**src/rtl/fifo_entrada_if.sv**
```systemverilog
// ============================================================================
// Module   : fifo_entrada_if
// Brief    : Write/read handshake, data and status bundle of fifo_entrada.
// Revision : 1.0 - initial release
// ============================================================================
`default_nettype none

interface fifo_entrada_if #(
  parameter int DATA_WIDTH = 2,
  parameter int ADDR_WIDTH = 3
);
  logic [DATA_WIDTH-1:0] data_in;
  logic                  push;
  logic                  pop;
  logic [DATA_WIDTH-1:0] data_out;
  logic                  valid_out;
  logic                  full;
  logic                  empty;
  logic                  almost_full;
  logic                  almost_empty;
  logic                  error;
  logic [ADDR_WIDTH:0]   count;

  modport master (
    output data_in, push, pop,
    input  data_out, valid_out, full, empty, almost_full, almost_empty, error, count
  );

  modport slave (
    input  data_in, push, pop,
    output data_out, valid_out, full, empty, almost_full, almost_empty, error, count
  );
endinterface

`default_nettype wire

```
**src/rtl/fifo_entrada.sv**
```systemverilog
// ============================================================================
// Module   : fifo_entrada
// Brief    : Synchronous FIFO with registered read port feeding one 2:1 mux input.
// Revision : 1.0 - initial release
// ============================================================================
`default_nettype none

module fifo_entrada #(
  parameter int DATA_WIDTH = 2,
  parameter int ADDR_WIDTH = 3,
  parameter int AF_THRESH  = 6,
  parameter int AE_THRESH  = 1
) (
  input  wire logic      clk,
  input  wire logic      reset_L,
  fifo_entrada_if.slave  bus
);

  localparam int                  DEPTH    = 1 << ADDR_WIDTH;
  localparam logic [ADDR_WIDTH:0] FULL_LVL = DEPTH[ADDR_WIDTH:0];
  localparam logic [ADDR_WIDTH:0] AF_LVL   = AF_THRESH[ADDR_WIDTH:0];
  localparam logic [ADDR_WIDTH:0] AE_LVL   = AE_THRESH[ADDR_WIDTH:0];
  localparam logic [ADDR_WIDTH:0] CNT_ONE  = 1;
  localparam logic [ADDR_WIDTH-1:0] PTR_ONE = 1;

  logic [DATA_WIDTH-1:0] mem [DEPTH];
  logic [ADDR_WIDTH-1:0] wr_ptr;
  logic [ADDR_WIDTH-1:0] rd_ptr;
  logic [ADDR_WIDTH:0]   count;
  logic [DATA_WIDTH-1:0] data_out;
  logic                  valid_out;
  logic                  error;

  logic full;
  logic empty;
  logic pop_ok;
  logic push_ok;
  logic overflow;
  logic underflow;

  assign full  = (count == FULL_LVL);
  assign empty = (count == '0);

  // A push into a full FIFO is still accepted when a pop frees a slot this cycle.
  assign pop_ok    = bus.pop & ~empty;
  assign push_ok   = reset_L & bus.push & (~full | pop_ok);
  assign overflow  = bus.push & full & ~pop_ok;
  assign underflow = bus.pop & empty;

  // Storage has no reset so it maps onto plain RAM.
  always_ff @(posedge clk) begin
    if (push_ok) begin
      mem[wr_ptr] <= bus.data_in;
    end
  end

  always_ff @(posedge clk or negedge reset_L) begin
    if (!reset_L) begin
      wr_ptr    <= '0;
      rd_ptr    <= '0;
      count     <= '0;
      data_out  <= '0;
      valid_out <= 1'b0;
      error     <= 1'b0;
    end else begin
      if (push_ok) begin
        wr_ptr <= wr_ptr + PTR_ONE;
      end

      // Output is zeroed on idle cycles so the mux never sees stale data.
      if (pop_ok) begin
        rd_ptr    <= rd_ptr + PTR_ONE;
        data_out  <= mem[rd_ptr];
        valid_out <= 1'b1;
      end else begin
        data_out  <= '0;
        valid_out <= 1'b0;
      end

      case ({push_ok, pop_ok})
        2'b10:   count <= count + CNT_ONE;
        2'b01:   count <= count - CNT_ONE;
        default: count <= count;
      endcase

      if (overflow | underflow) begin
        error <= 1'b1;
      end
    end
  end

  assign bus.data_out     = data_out;
  assign bus.valid_out    = valid_out;
  assign bus.count        = count;
  assign bus.error        = error;
  assign bus.full         = full;
  assign bus.empty        = empty;
  assign bus.almost_full  = (count >= AF_LVL);
  assign bus.almost_empty = (count <= AE_LVL);

endmodule

`default_nettype wire

```
**src/flat_wrapper.sv**
```systemverilog
// flat-port wrapper written by rule: the top's interface ports become plain ports
module fifo_entrada_flat 
#(
  parameter int DATA_WIDTH = 2,
  parameter int ADDR_WIDTH = 3,
  parameter int AF_THRESH  = 6,
  parameter int AE_THRESH  = 1
)
  (clk, reset_L, bus_data_in, bus_push, bus_pop, bus_data_out, bus_valid_out, bus_full, bus_empty, bus_almost_full, bus_almost_empty, bus_error, bus_count);
  fifo_entrada_if #(.DATA_WIDTH(DATA_WIDTH), .ADDR_WIDTH(ADDR_WIDTH)) bus_i ();
  input  wire logic clk;
  input  wire logic reset_L;
  input wire logic [$bits(bus_i.data_in)-1:0] bus_data_in;
  input wire logic [$bits(bus_i.push)-1:0] bus_push;
  input wire logic [$bits(bus_i.pop)-1:0] bus_pop;
  output wire logic [$bits(bus_i.data_out)-1:0] bus_data_out;
  output wire logic [$bits(bus_i.valid_out)-1:0] bus_valid_out;
  output wire logic [$bits(bus_i.full)-1:0] bus_full;
  output wire logic [$bits(bus_i.empty)-1:0] bus_empty;
  output wire logic [$bits(bus_i.almost_full)-1:0] bus_almost_full;
  output wire logic [$bits(bus_i.almost_empty)-1:0] bus_almost_empty;
  output wire logic [$bits(bus_i.error)-1:0] bus_error;
  output wire logic [$bits(bus_i.count)-1:0] bus_count;
  assign bus_i.data_in = bus_data_in;
  assign bus_i.push = bus_push;
  assign bus_i.pop = bus_pop;
  assign bus_data_out = bus_i.data_out;
  assign bus_valid_out = bus_i.valid_out;
  assign bus_full = bus_i.full;
  assign bus_empty = bus_i.empty;
  assign bus_almost_full = bus_i.almost_full;
  assign bus_almost_empty = bus_i.almost_empty;
  assign bus_error = bus_i.error;
  assign bus_count = bus_i.count;
  fifo_entrada #(.DATA_WIDTH(DATA_WIDTH), .ADDR_WIDTH(ADDR_WIDTH), .AF_THRESH(AF_THRESH), .AE_THRESH(AE_THRESH)) u_core (.clk(clk), .reset_L(reset_L), .bus(bus_i));
endmodule
```
**config.mk**
```make
export PLATFORM = ihp-sg13g2
export DESIGN_NAME = fifo_entrada_flat
export DESIGN_NICKNAME = d
export VERILOG_FILES = /design/src/rtl/fifo_entrada_if.sv /design/src/rtl/fifo_entrada.sv /design/src/flat_wrapper.sv
export SDC_FILE = /design/constraint.sdc
export NUM_CORES = 1
export LEC_CHECK = 0
export ABC_CLOCK_PERIOD_IN_PS = 1100
export BUFFER_PORTS_ARGS = -buffer_cell sg13g2_buf_2
export CORE_MARGIN = 22
export CORE_UTILIZATION = 52
export DETAILED_ROUTE_END_ITERATION = 16
export PLACE_DENSITY = 0.77
export SLEW_MARGIN = 5
export SYNTH_ARGS = -nofsm -noshare
export SYNTH_HDL_FRONTEND = slang
export SYNTH_SLANG_ARGS = --single-unit
```
**constraint.sdc**
```tcl
create_clock -name clk -period 1.1 [get_ports clk]
set_clock_uncertainty 0.1 [all_clocks]
set_input_delay 0.22 -clock clk [delete_from_list [all_inputs] [get_ports clk]]
set_output_delay 0.22 -clock clk [all_outputs]
set_load 0.05 [all_outputs]
```
==> results of run 1 <==
[worst max-delay path, stage by stage (launching register included)]
cell      delay [ns]
dfrbpq_2        0.20
buf_8           0.09
nor4_2          0.18
buf_8           0.14
[kinds of logic after synthesis]
| group | count (synthesis) | share of synthesized area |
|---|---|---|
| muxes | 20 | 0.142 |
| xor gates and xnor gates | 7 | 0.0357 |
| AOI/OAI and AO/OA | 20 | 0.0702 |
| DFF | 30 | 0.517 |
| and+or+nand+nor | 58 | 0.189 |
| other | 1 | 0.00255 |
| buffers and inverters | 11 | 0.0440 |
[registers in the layout, indices dropped and copies added, names as in the netlist]
signal	count
u_core.bus.count	4
u_core.bus.data_out	2
u_core.bus.error	1
u_core.bus.valid_out	1
u_core.mem	16
u_core.rd_ptr	3
u_core.wr_ptr	3
[worst paths after layout]
| path | slack (ns) | startpoint | depth (start not counted) | to |
|---|---|---|---|---|
| setup / recovery | -0.05 | u_core.bus.count[1]$_DFFE_PN0P_ | 3 | bus_empty |
| hold / removal | 0.15 | bus_data_in[0] | 2 | u_core.mem[6][0]$_DFFE_PP_ |
| setup reg to reg | 0.04 | u_core.bus.count[2]$_DFFE_PN0P_ | 7 | u_core.bus.count[3]$_DFFE_PN0P_ |
| hold reg to reg | 0.19 | u_core.bus.error$_DFFE_PN0P_ | 1 | u_core.bus.error$_DFFE_PN0P_ |
| max in group asynchronous | 0.36 | reset_L | 3 | u_core.bus.data_out[0]$_DFF_PN0_ |
| min in group asynchronous | 0.23 | reset_L | 2 | u_core.bus.error$_DFFE_PN0P_ |
[cell type report]
cell class | instances | area [sq um]
clock buffer | 14 | 167
clock inverter | 2 | 10.9
fill | 258 | 1740
inverter | 4 | 21.8
multi-input combinational | 105 | 1270
sequential | 30 | 1480
tie | 16 | 116
timing repair buffer | 44 | 477
[metrics by stage]
stage / util / cells / hold slack [ns]
floorplan: - / 162 / 0.191
global placement: 0.605 / 195 / 0.173
detailed placement: 0.605 / 195 / 0.175
CTS: 0.657 / 211 / 0.151
global route: 0.670 / 215 / 0.144
finish: 0.670 / 215 / 0.153
[metal layers]
layer | routed length (um) | track usage
Metal2 | 3030 | 0.152
Metal3 | 1860 | 0.0705
Metal4 | 126 | 0
Metal5 | 0 | 0
[repair_timing]
action / in CTS / in global routing
resized for setup: 16 / 11
endpoints found under the hold margin: 0 / 0
pin swaps: 2 / 7
setup buffers: 1 / 5
cloned: 0 / 0
endpoints found under the setup margin: 6 / 21
hold buffers: 0 / 0
[report_power, final]
group / internal [mW] / switching [mW]
sequential: 2.17 / 0.281
combinational: 0.838 / 0.815
clock: 0.355 / 0.280
total: 3.37 / 1.38
[cells in the mapped netlist]
cell | count | area [sq um]
a21o_1 | 2 | 25.4
a21oi_1 | 2 | 18.1
a21oi_2 | 1 | 14.5
a221oi_1 | 1 | 14.5
and2_1 | 3 | 27.2
and3_1 | 1 | 12.7
and3_2 | 1 | 12.7
buf_1 | 1 | 7.26
buf_16 | 1 | 45.4
buf_2 | 4 | 36.3
buf_4 | 1 | 14.5
dfrbpq_1 | 30 | 1470
inv_1 | 4 | 21.8
mux2_1 | 18 | 327
mux4_1 | 2 | 76.2
nand2_1 | 11 | 79.8
nand2_2 | 2 | 21.8
nand2b_1 | 12 | 109
nand3_1 | 7 | 63.5
nand3b_1 | 1 | 12.7
nand4_1 | 4 | 43.5
nor2_1 | 6 | 43.5
nor2b_1 | 3 | 27.2
nor3_1 | 4 | 36.3
nor3_2 | 1 | 16.3
nor4_2 | 1 | 21.8
o21ai_1 | 14 | 127
or2_1 | 1 | 9.07
tiehi | 1 | 7.26
xnor2_1 | 7 | 102
==> qor.yml, run 1 <==
run_status:
  status: "complete, but fails checks"
  violations: "setup timing"
sta:
  layout_min_cycle_time_ns: 1.15
  grt_setup_unrepaired: "true"
  final-hold-violation-count: 0
  period_share: 1.05
  max_slew_margin: 0.913
  finalSetupTns_ns: -0.0520
  setup_viol: 1
  setup_slack_ns: -0.0520
  drv_fanout: 0
  drv_slew: 0
  fmax_mhz: 868
  worst_pin_slew_ns: 0.218
power_and_ir_drop:
  peakVddDrop_v: 0.00712
  power_density_mw_per_mm2: 1340
  p_leak_nw: 132
  total_power_mw: 4.74
floorplanning:
  start_util: 0.539
  die_x_um: 118
  die_h_um: 118
  n_tap_cell: 0
  num_rows: 19
  ios: 18
  die-area_sq_mm: 0.0139
  core_area_sq_mm: 0.00527
global_routing:
  first_global_vias: 1181
  grt_pass1_wl_um: 7830
  grtUsageTotal: 0.0529
  grt_max_degree: 9
  grt_overflow: 0
  antenna_found_initial: 0
placed_design:
  dp_hpwl_um: 3650
  place_ws_ns: -0.0495
  io_buffers: 17
  gp_congestion: 0.482
  dpl-instance-area_sq_mm: 0.00319
yosys:
  yosysWarningCount: 1
  synth_seq_cells: 30
  syn_area_per_cell_sq_um: 19.3
  syn_inst: 147
  ys_types: 30
  synthesis.area_sq_mm: 0.00284
  synth_seq_area_share: 0.517
finish:
  drive_gt1_frac: 0.233
  postLayoutCellArea_sq_mm: 0.00354
  final_cell_mix: "dfrbpq_1, buf_1, mux2_1"
  area_delta_synth_final_pct: 24.4
  final_common_cell: "dfrbpq_1"
  nets: 216
  diodes: 0
run:
  maxCapViolations: 0
setup_path:
  cp_max_fo: 8
  critPathLaunchType: "flip-flop"
  crit_required_ns: 0.78
  crit_path_end_kind: "output port"
  cp_data_arrival_time_ns: 0.83
  path_class: "reg2out"
clock_network:
  cts.htree.levels: 3
  clk_latency_ns: 0.22
  cts_buffer_depth: 2
  clk_pin_slew_worst_paths_ns: 0.05
  clock-root-buffer: "buf_4"
  cts_tree: "done"
  clock-sinks: 30
  cts_made_buffers: 9
routing:
  drcViolationCount: 0
  wirelength_um: 5010
  firstDrtPassIters: 4
  wire_per_inst_um: 23.3
  drtIter0Drc: 73
  ant_nets: 0
  via_per_inst: 5.57
  num_vias: 1198
hold_path:
  min_path_type: "in2reg"
No activity file was read; power rests on OpenSTA's default activity.
==> inputs of run 2 (changes only) <==
--- a/config.mk
+++ b/config.mk
@@ -10,7 +10,9 @@
 export CORE_MARGIN = 22
 export CORE_UTILIZATION = 52
 export DETAILED_ROUTE_END_ITERATION = 16
+export GPL_TIMING_DRIVEN = 0
 export PLACE_DENSITY = 0.77
+export RECOVER_POWER = 25
 export SLEW_MARGIN = 5
 export SYNTH_ARGS = -nofsm -noshare
 export SYNTH_HDL_FRONTEND = slang
==> qor.yml, run 2 (synthesis results as in run 1) <==
run_status:
  status: "complete, but fails checks"
  violations: "setup timing"
setup_path:
  path_class: "reg2out"
  cp_data_arrival_time_ns: 0.88  # +0.05 ns
  cp_max_fo: 6  # -2
  critPathLaunchType: "flip-flop"
  r2r-start: "u_core.bus.count[1]$_DFFE_PN0P_"
  crit_path_end_kind: "output port"
  rr_endpoint: "u_core.rd_ptr[2]$_DFFE_PN0P_"
  rrSetupSlack_ns: -0.06  # -0.10 ns
  reg2reg_depth: 7  # unchanged
  crit_required_ns: 0.78  # about the same
power_and_ir_drop:
  power_frac_seq: 0.498  # -0.019
  combPwrFrac: 0.372  # +0.023
  clkPwrFrac: 0.130  # -0.004
  p_sw_frac: 0.293  # +0.00290
  p_leak_nw: 130  # -1.5%
  power_density_mw_per_mm2: 1340  # +0.26%
  p_int_mw: 3.46  # +2.7%
  p_sw_mw: 1.43  # +4.2%
  total_power_mw: 4.89  # +3.1%
  peakVddDrop_v: 0.0136  # +91%
sta:
  fmax_mhz: 834  # -3.9%
  drv_slew: 0  # unchanged
  finalSetupTns_ns: -0.774  # -0.722 ns
  final-hold-violation-count: 0  # unchanged
  setup_slack_ns: -0.0989  # -0.0469 ns
  whs_ns: 0.159  # +0.00579 ns
  layout_min_cycle_time_ns: 1.20  # +0.0469 ns
  max_slew_margin: 0.908  # -0.00448
  worst_pin_slew_ns: 0.230  # +0.0112 ns
  setup_viol: 18  # +17
  period_share: 1.09  # +0.0426
  grt_setup_unrepaired: "true"
  drv_fanout: 0  # unchanged
clock_network:
  hold_buffers: 0  # unchanged
  cts_tree: "done"
  clk_pin_slew_worst_paths_ns: 0.04  # about the same
  clock-root-buffer: "buf_4"
  cts_made_buffers: 9  # unchanged
  cts_buffer_depth: 2  # unchanged
  cts.htree.levels: 3  # unchanged
  clk_latency_ns: 0.22  # about the same
  clock-sinks: 30  # unchanged
floorplanning:
  n_tap_cell: 0  # unchanged
  die_h_um: 118  # unchanged
  die-area_sq_mm: 0.0139  # unchanged
  ios: 18  # unchanged
  die_x_um: 118  # unchanged
  core_area_sq_mm: 0.00527  # unchanged
  num_rows: 19  # unchanged
  start_util: 0.539  # unchanged
global_routing:
  grtUsageTotal: 0.0550  # +0.00215
  grt_overflow: 0  # unchanged
  grt_max_degree: 9  # unchanged
  grt_pass1_wl_um: 8290  # +5.9%
  first_global_vias: 1320  # +12%
  antenna_found_initial: 0  # unchanged
run:
  maxCapViolations: 0  # unchanged
finish:
  diodes: 0  # unchanged
  postLayoutCellArea_sq_mm: 0.00364  # +2.9%
  largest_reg_flops: 16  # unchanged
  reg_top3: "u_core.mem: 16 flops, u_core.bus.count: 4 flops"
  drive_gt1_frac: 0.287  # +0.0545
  final_common_cell: "dfrbpq_1"
  area_delta_synth_final_pct: 28.0
  top_register: "u_core.mem"
  nets: 217  # +0.46%
  final_cell_mix: "dfrbpq_1, buf_1, buf_2, mux2_1, tiehi"
routing:
  via_per_inst: 5.96  # +7.0%
  dr_wl_metal3_um: 2110  # +13%
  wire_per_inst_um: 24.9  # +6.8%
  wirelength_um: 5380  # +7.3%
  ant_nets: 0  # unchanged
  firstDrtPassIters: 4  # unchanged
  num_vias: 1288  # +7.5%
  drt-metal2-wl_um: 3060  # +0.96%
  drcViolationCount: 0  # unchanged
  drtIter0Drc: 62  # -15%
  dr_wl_metal4_um: 217  # +72%
placed_design:
  dpl-instance-area_sq_mm: 0.00319  # -0.17%
  gp_congestion: 0.477  # -1.1%
  dp_hpwl_um: 3490  # -4.4%
  io_buffers: 17  # unchanged
hold_path:
  min_path_type: "in2async"
## run 2: cell count changes in the layout (fill, tap and decap cells not counted), moves of 2 or more
cell / delta
buf_2: +2
buf_8: +4
nand2_1: -3
buf_1: -5
nand2_2: +3
## run 2: power groups by stage
stage          combinational, mW  clock (mW)  sequential (mW)
2_1_floorplan               1.02           0             2.55
5_1_grt                     1.94       0.695             2.48
6_report                    1.82       0.638             2.44
4_1_cts                     1.78       0.642             2.43
3_5_place_dp                1.53           0             2.43
3_3_place_gp                1.45           0             2.43
## run 2: layer usage
layer / global-route usage / share of wire / up-vias
Metal3: 0.0764 / 0.39 / 39
Metal2: 0.154 / 0.57 / 594
Metal4: 0 / 0.040 / 0
Metal1: - / - / 655
Metal5: 0 / 0 / -
## run 2: area by class of cell
cell class,instances,area (sq um)
clock buffers,14,167
multi-input cells,105,1290
fillers,239,1640
plain buffers,5,79.8
tie cells,16,116
clock inverters,2,10.9
repair buffers,40,474
inverters,4,23.6
flip-flops and latches,30,1480
## run 2: through the flow
step                setup slack, ns  utilization  cells
floorplan                    -0.289            -    162
global placement             -0.280        0.592    179
detailed placement           -0.363        0.604    188
CTS                         -0.0822        0.688    211
global route                 -0.133        0.690    216
finish                      -0.0989        0.690    216
## run 2: how the worst max path moves through the flow
| stage | from | to | slack, ns | cells after the start |
|---|---|---|---|---|
| after global routing | u_core.bus.count[1]$_DFFE_PN0P_ | bus_empty | -0.13 | 3 |
| final | u_core.bus.count[1]$_DFFE_PN0P_ | bus_empty | -0.1 | 3 |
| after detailed placement | reset_L | u_core.mem[5][1]$_DFFE_PP_ | -0.36 | 7 |
| after global placement | reset_L | u_core.mem[5][1]$_DFFE_PP_ | -0.28 | 6 |
| after CTS | u_core.bus.count[2]$_DFFE_PN0P_ | bus_empty | -0.08 | 4 |
| after floorplan | u_core.bus.count[2]$_DFFE_PN0P_ | u_core.rd_ptr[2]$_DFFE_PN0P_ | -0.29 | 6 |
## run 2: repair_timing
action | in CTS | in global routing
setup endpoints to repair | 29 | 28
pin swaps | 6 | 7
gates resized for setup | 36 | 13
setup buffers | 9 | 7
## run 2: worst max-delay path, cell delays in order (launching register included)
cell	delay (ns)
dfrbpq_2	0.19
buf_8	0.08
nor4_2	0.23
buf_8	0.15
==> inputs of run 3 (changes only) <==
--- a/config.mk
+++ b/config.mk
@@ -11,7 +11,7 @@
 export CORE_UTILIZATION = 52
 export DETAILED_ROUTE_END_ITERATION = 16
 export GPL_TIMING_DRIVEN = 0
-export PLACE_DENSITY = 0.77
+export PLACE_DENSITY = 0.76
 export RECOVER_POWER = 25
 export SLEW_MARGIN = 5
 export SYNTH_ARGS = -nofsm -noshare
==> qor.yml, run 3 (synthesis results as in run 1) <==
setup_path:
  critPathMaxStageDelay_ns: 0.20  # -0.03 ns
  critPathLaunchType: "flip-flop"
  crit_path_cell_trace: "buf_8 > nor3_2 > and2_1 > buf_8"
  cp_slowest_cell: "dfrbpq_2"
  rr_endpoint: "u_core.mem[4][1]$_DFFE_PP_"
  crit_path_end_kind: "output port"
  path_buf_inv: 2  # unchanged
  r2r-start: "u_core.bus.count[0]$_DFFE_PN0P_"
  cp_data_arrival_time_ns: 0.85  # -0.03 ns
  rrSetupSlack_ns: -0.06  # about the same
  reg2reg_depth: 7  # unchanged
  cpMostUsedCell: "buf_8"
  cp_max_fo: 6  # unchanged
  path_class: "reg2out"
  crit_required_ns: 0.78  # about the same
  crit_family: "simple AND/OR/NAND/NOR gates"
power_and_ir_drop:
  peakVddDrop_v: 0.0111  # -19%
  p_leak_nw: 128  # -2.1%
  power_density_mw_per_mm2: 1340  # -0.50%
floorplanning:
  die-area_sq_mm: 0.0139  # unchanged
  die_h_um: 118  # unchanged
  n_tap_cell: 0  # unchanged
  core_area_sq_mm: 0.00527  # unchanged
  num_rows: 19  # unchanged
  start_util: 0.539  # unchanged
  die_x_um: 118  # unchanged
  ios: 18  # unchanged
routing:
  via_per_inst: 5.76  # -3.4%
  num_vias: 1284  # -0.31%
  firstDrtPassIters: 4  # unchanged
  ant_nets: 0  # unchanged
  wirelength_um: 5360  # -0.39%
  drcViolationCount: 0  # unchanged
  wire_per_inst_um: 24.0  # -3.5%
  drtIter0Drc: 44  # -29%
placed_design:
  place_ws_ns: -0.372  # -0.00914 ns
  dp_hpwl_um: 3530  # +1.3%
  dpl-instance-area_sq_mm: 0.00319  # unchanged
  io_buffers: 17  # unchanged
  gp_congestion: 0.480  # +0.59%
sta:
  setup_viol: 12  # -6
  max_slew_margin: 0.917  # +0.00819
  grt_setup_unrepaired: "true"
  whs_ns: 0.120  # -0.0387 ns
  period_share: 1.07  # -0.0232
  finalSetupTns_ns: -0.384  # +0.390 ns
  fmax_mhz: 852  # +2.2%
  drv_fanout: 0  # unchanged
  final-hold-violation-count: 0  # unchanged
  setup_slack_ns: -0.0733  # +0.0256 ns
  layout_min_cycle_time_ns: 1.17  # -0.0256 ns
  drv_slew: 0  # unchanged
  worst_pin_slew_ns: 0.209  # -0.0205 ns
finish:
  nets: 224  # +3.2%
  diodes: 0  # unchanged
  drive_gt1_frac: 0.274  # -0.0135
  area_delta_synth_final_pct: 30.1
  multi_input_area_sq_mm: 0.00127  # -1.3%
  final_util: 0.701  # +0.0117
  ff_latch_area_sq_mm: 0.00148  # unchanged
  final_cell_mix: "dfrbpq_1, buf_1, buf_2"
  largest_reg_flops: 16  # unchanged
  fillers: 242  # +1.3%
  reg_top3: "u_core.mem: 16 flops, u_core.bus.count: 4 flops"
  top_register: "u_core.mem"
  final_common_cell: "dfrbpq_1"
  postLayoutCellArea_sq_mm: 0.00370  # +1.7%
clock_network:
  hold_buffers: 0  # unchanged
  clock-sinks: 30  # unchanged
  clock-root-buffer: "buf_4"
  cts_tree: "done"
  cts_made_buffers: 9  # unchanged
  clk_latency_ns: 0.21  # about the same
  cts.htree.levels: 3  # unchanged
  cts_buffer_depth: 2  # unchanged
  clk_pin_slew_worst_paths_ns: 0.04  # about the same
global_routing:
  grtUsagemetal4: 0.00103  # +0.00103
  use_metal3: 0.0782  # +0.00180
  grt_use_metal2: 0.154  # +0.000345
  grt_overflow: 0  # unchanged
  first_global_vias: 1275  # -3.4%
  antenna_found_initial: 0  # unchanged
  grt_pass1_wl_um: 8500  # +2.5%
  top_usage_layer: "Metal2"
  grt_max_degree: 9  # unchanged
  grtUsageTotal: 0.0558  # +0.000814
run_status:
  status: "complete, but fails checks"
  violations: "setup timing"
hold_path:
  min_path_type: "in2async"
run:
  maxCapViolations: 0  # unchanged
==> run 3: per-layer routing <==
layer	share of wire	vias to the layer above	wire [um]
Metal3	0.39	35	2070
Metal5	0	-	0
Metal2	0.57	580	3070
Metal1	-	669	-
Metal4	0.041	0	221
==> run 3: how the worst max path moves through the flow <==
stage	startpoint	to	slack (ns)	depth (start not counted)
2_1_floorplan	u_core.bus.count[2]$_DFFE_PN0P_	u_core.rd_ptr[2]$_DFFE_PN0P_	-0.29	6
3_3_place_gp	reset_L	u_core.mem[7][0]$_DFFE_PP_	-0.28	6
3_5_place_dp	reset_L	u_core.mem[7][0]$_DFFE_PP_	-0.37	7
4_1_cts	u_core.bus.count[2]$_DFFE_PN0P_	bus_empty	-0.07	4
5_1_grt	u_core.bus.count[0]$_DFFE_PN0P_	u_core.mem[6][0]$_DFFE_PP_	-0.13	6
6_report	u_core.bus.count[0]$_DFFE_PN0P_	bus_full	-0.07	4
==> run 3: worst reg2reg max path, stage by stage, from the launching register on <==
cell,delay [ns]
dfrbpq_2,0.20
buf_8,0.09
nor3_2,0.13
buf_2,0.12
a21oi_2,0.10
buf_1,0.10
nand2_2,0.05
mux2_1,0.16
==> run 3: metrics by stage <==
stage	power (mW)	instances
detailed placement	3.97	188
global placement	3.88	179
floorplan	3.57	162
finish	4.95	223
global route	5.18	223
CTS	4.92	217
==> run 3: final cells by class <==
class,count,area share
Buffer,5,0.0255
Clock buffer,14,0.0451
Clock inverter,2,0.00294
Inverter,4,0.00638
Multi-Input combinational cell,105,0.344
Sequential cell,30,0.399
Tie cell,16,0.0314
Timing Repair Buffer,47,0.145
==> run 3: power breakdown <==
part | switching (mW) | internal (mW)
Sequential | 0.252 | 2.17
Clock | 0.266 | 0.355
Combinational | 0.900 | 1.01
==> run 3: what timing repair did <==
item	in CTS	in global routing
resized for setup	39	12
pin swaps	5	8
endpoints found under the hold margin	0	0
setup buffers	14	9
setup endpoints to repair	27	32
cloned	0	0
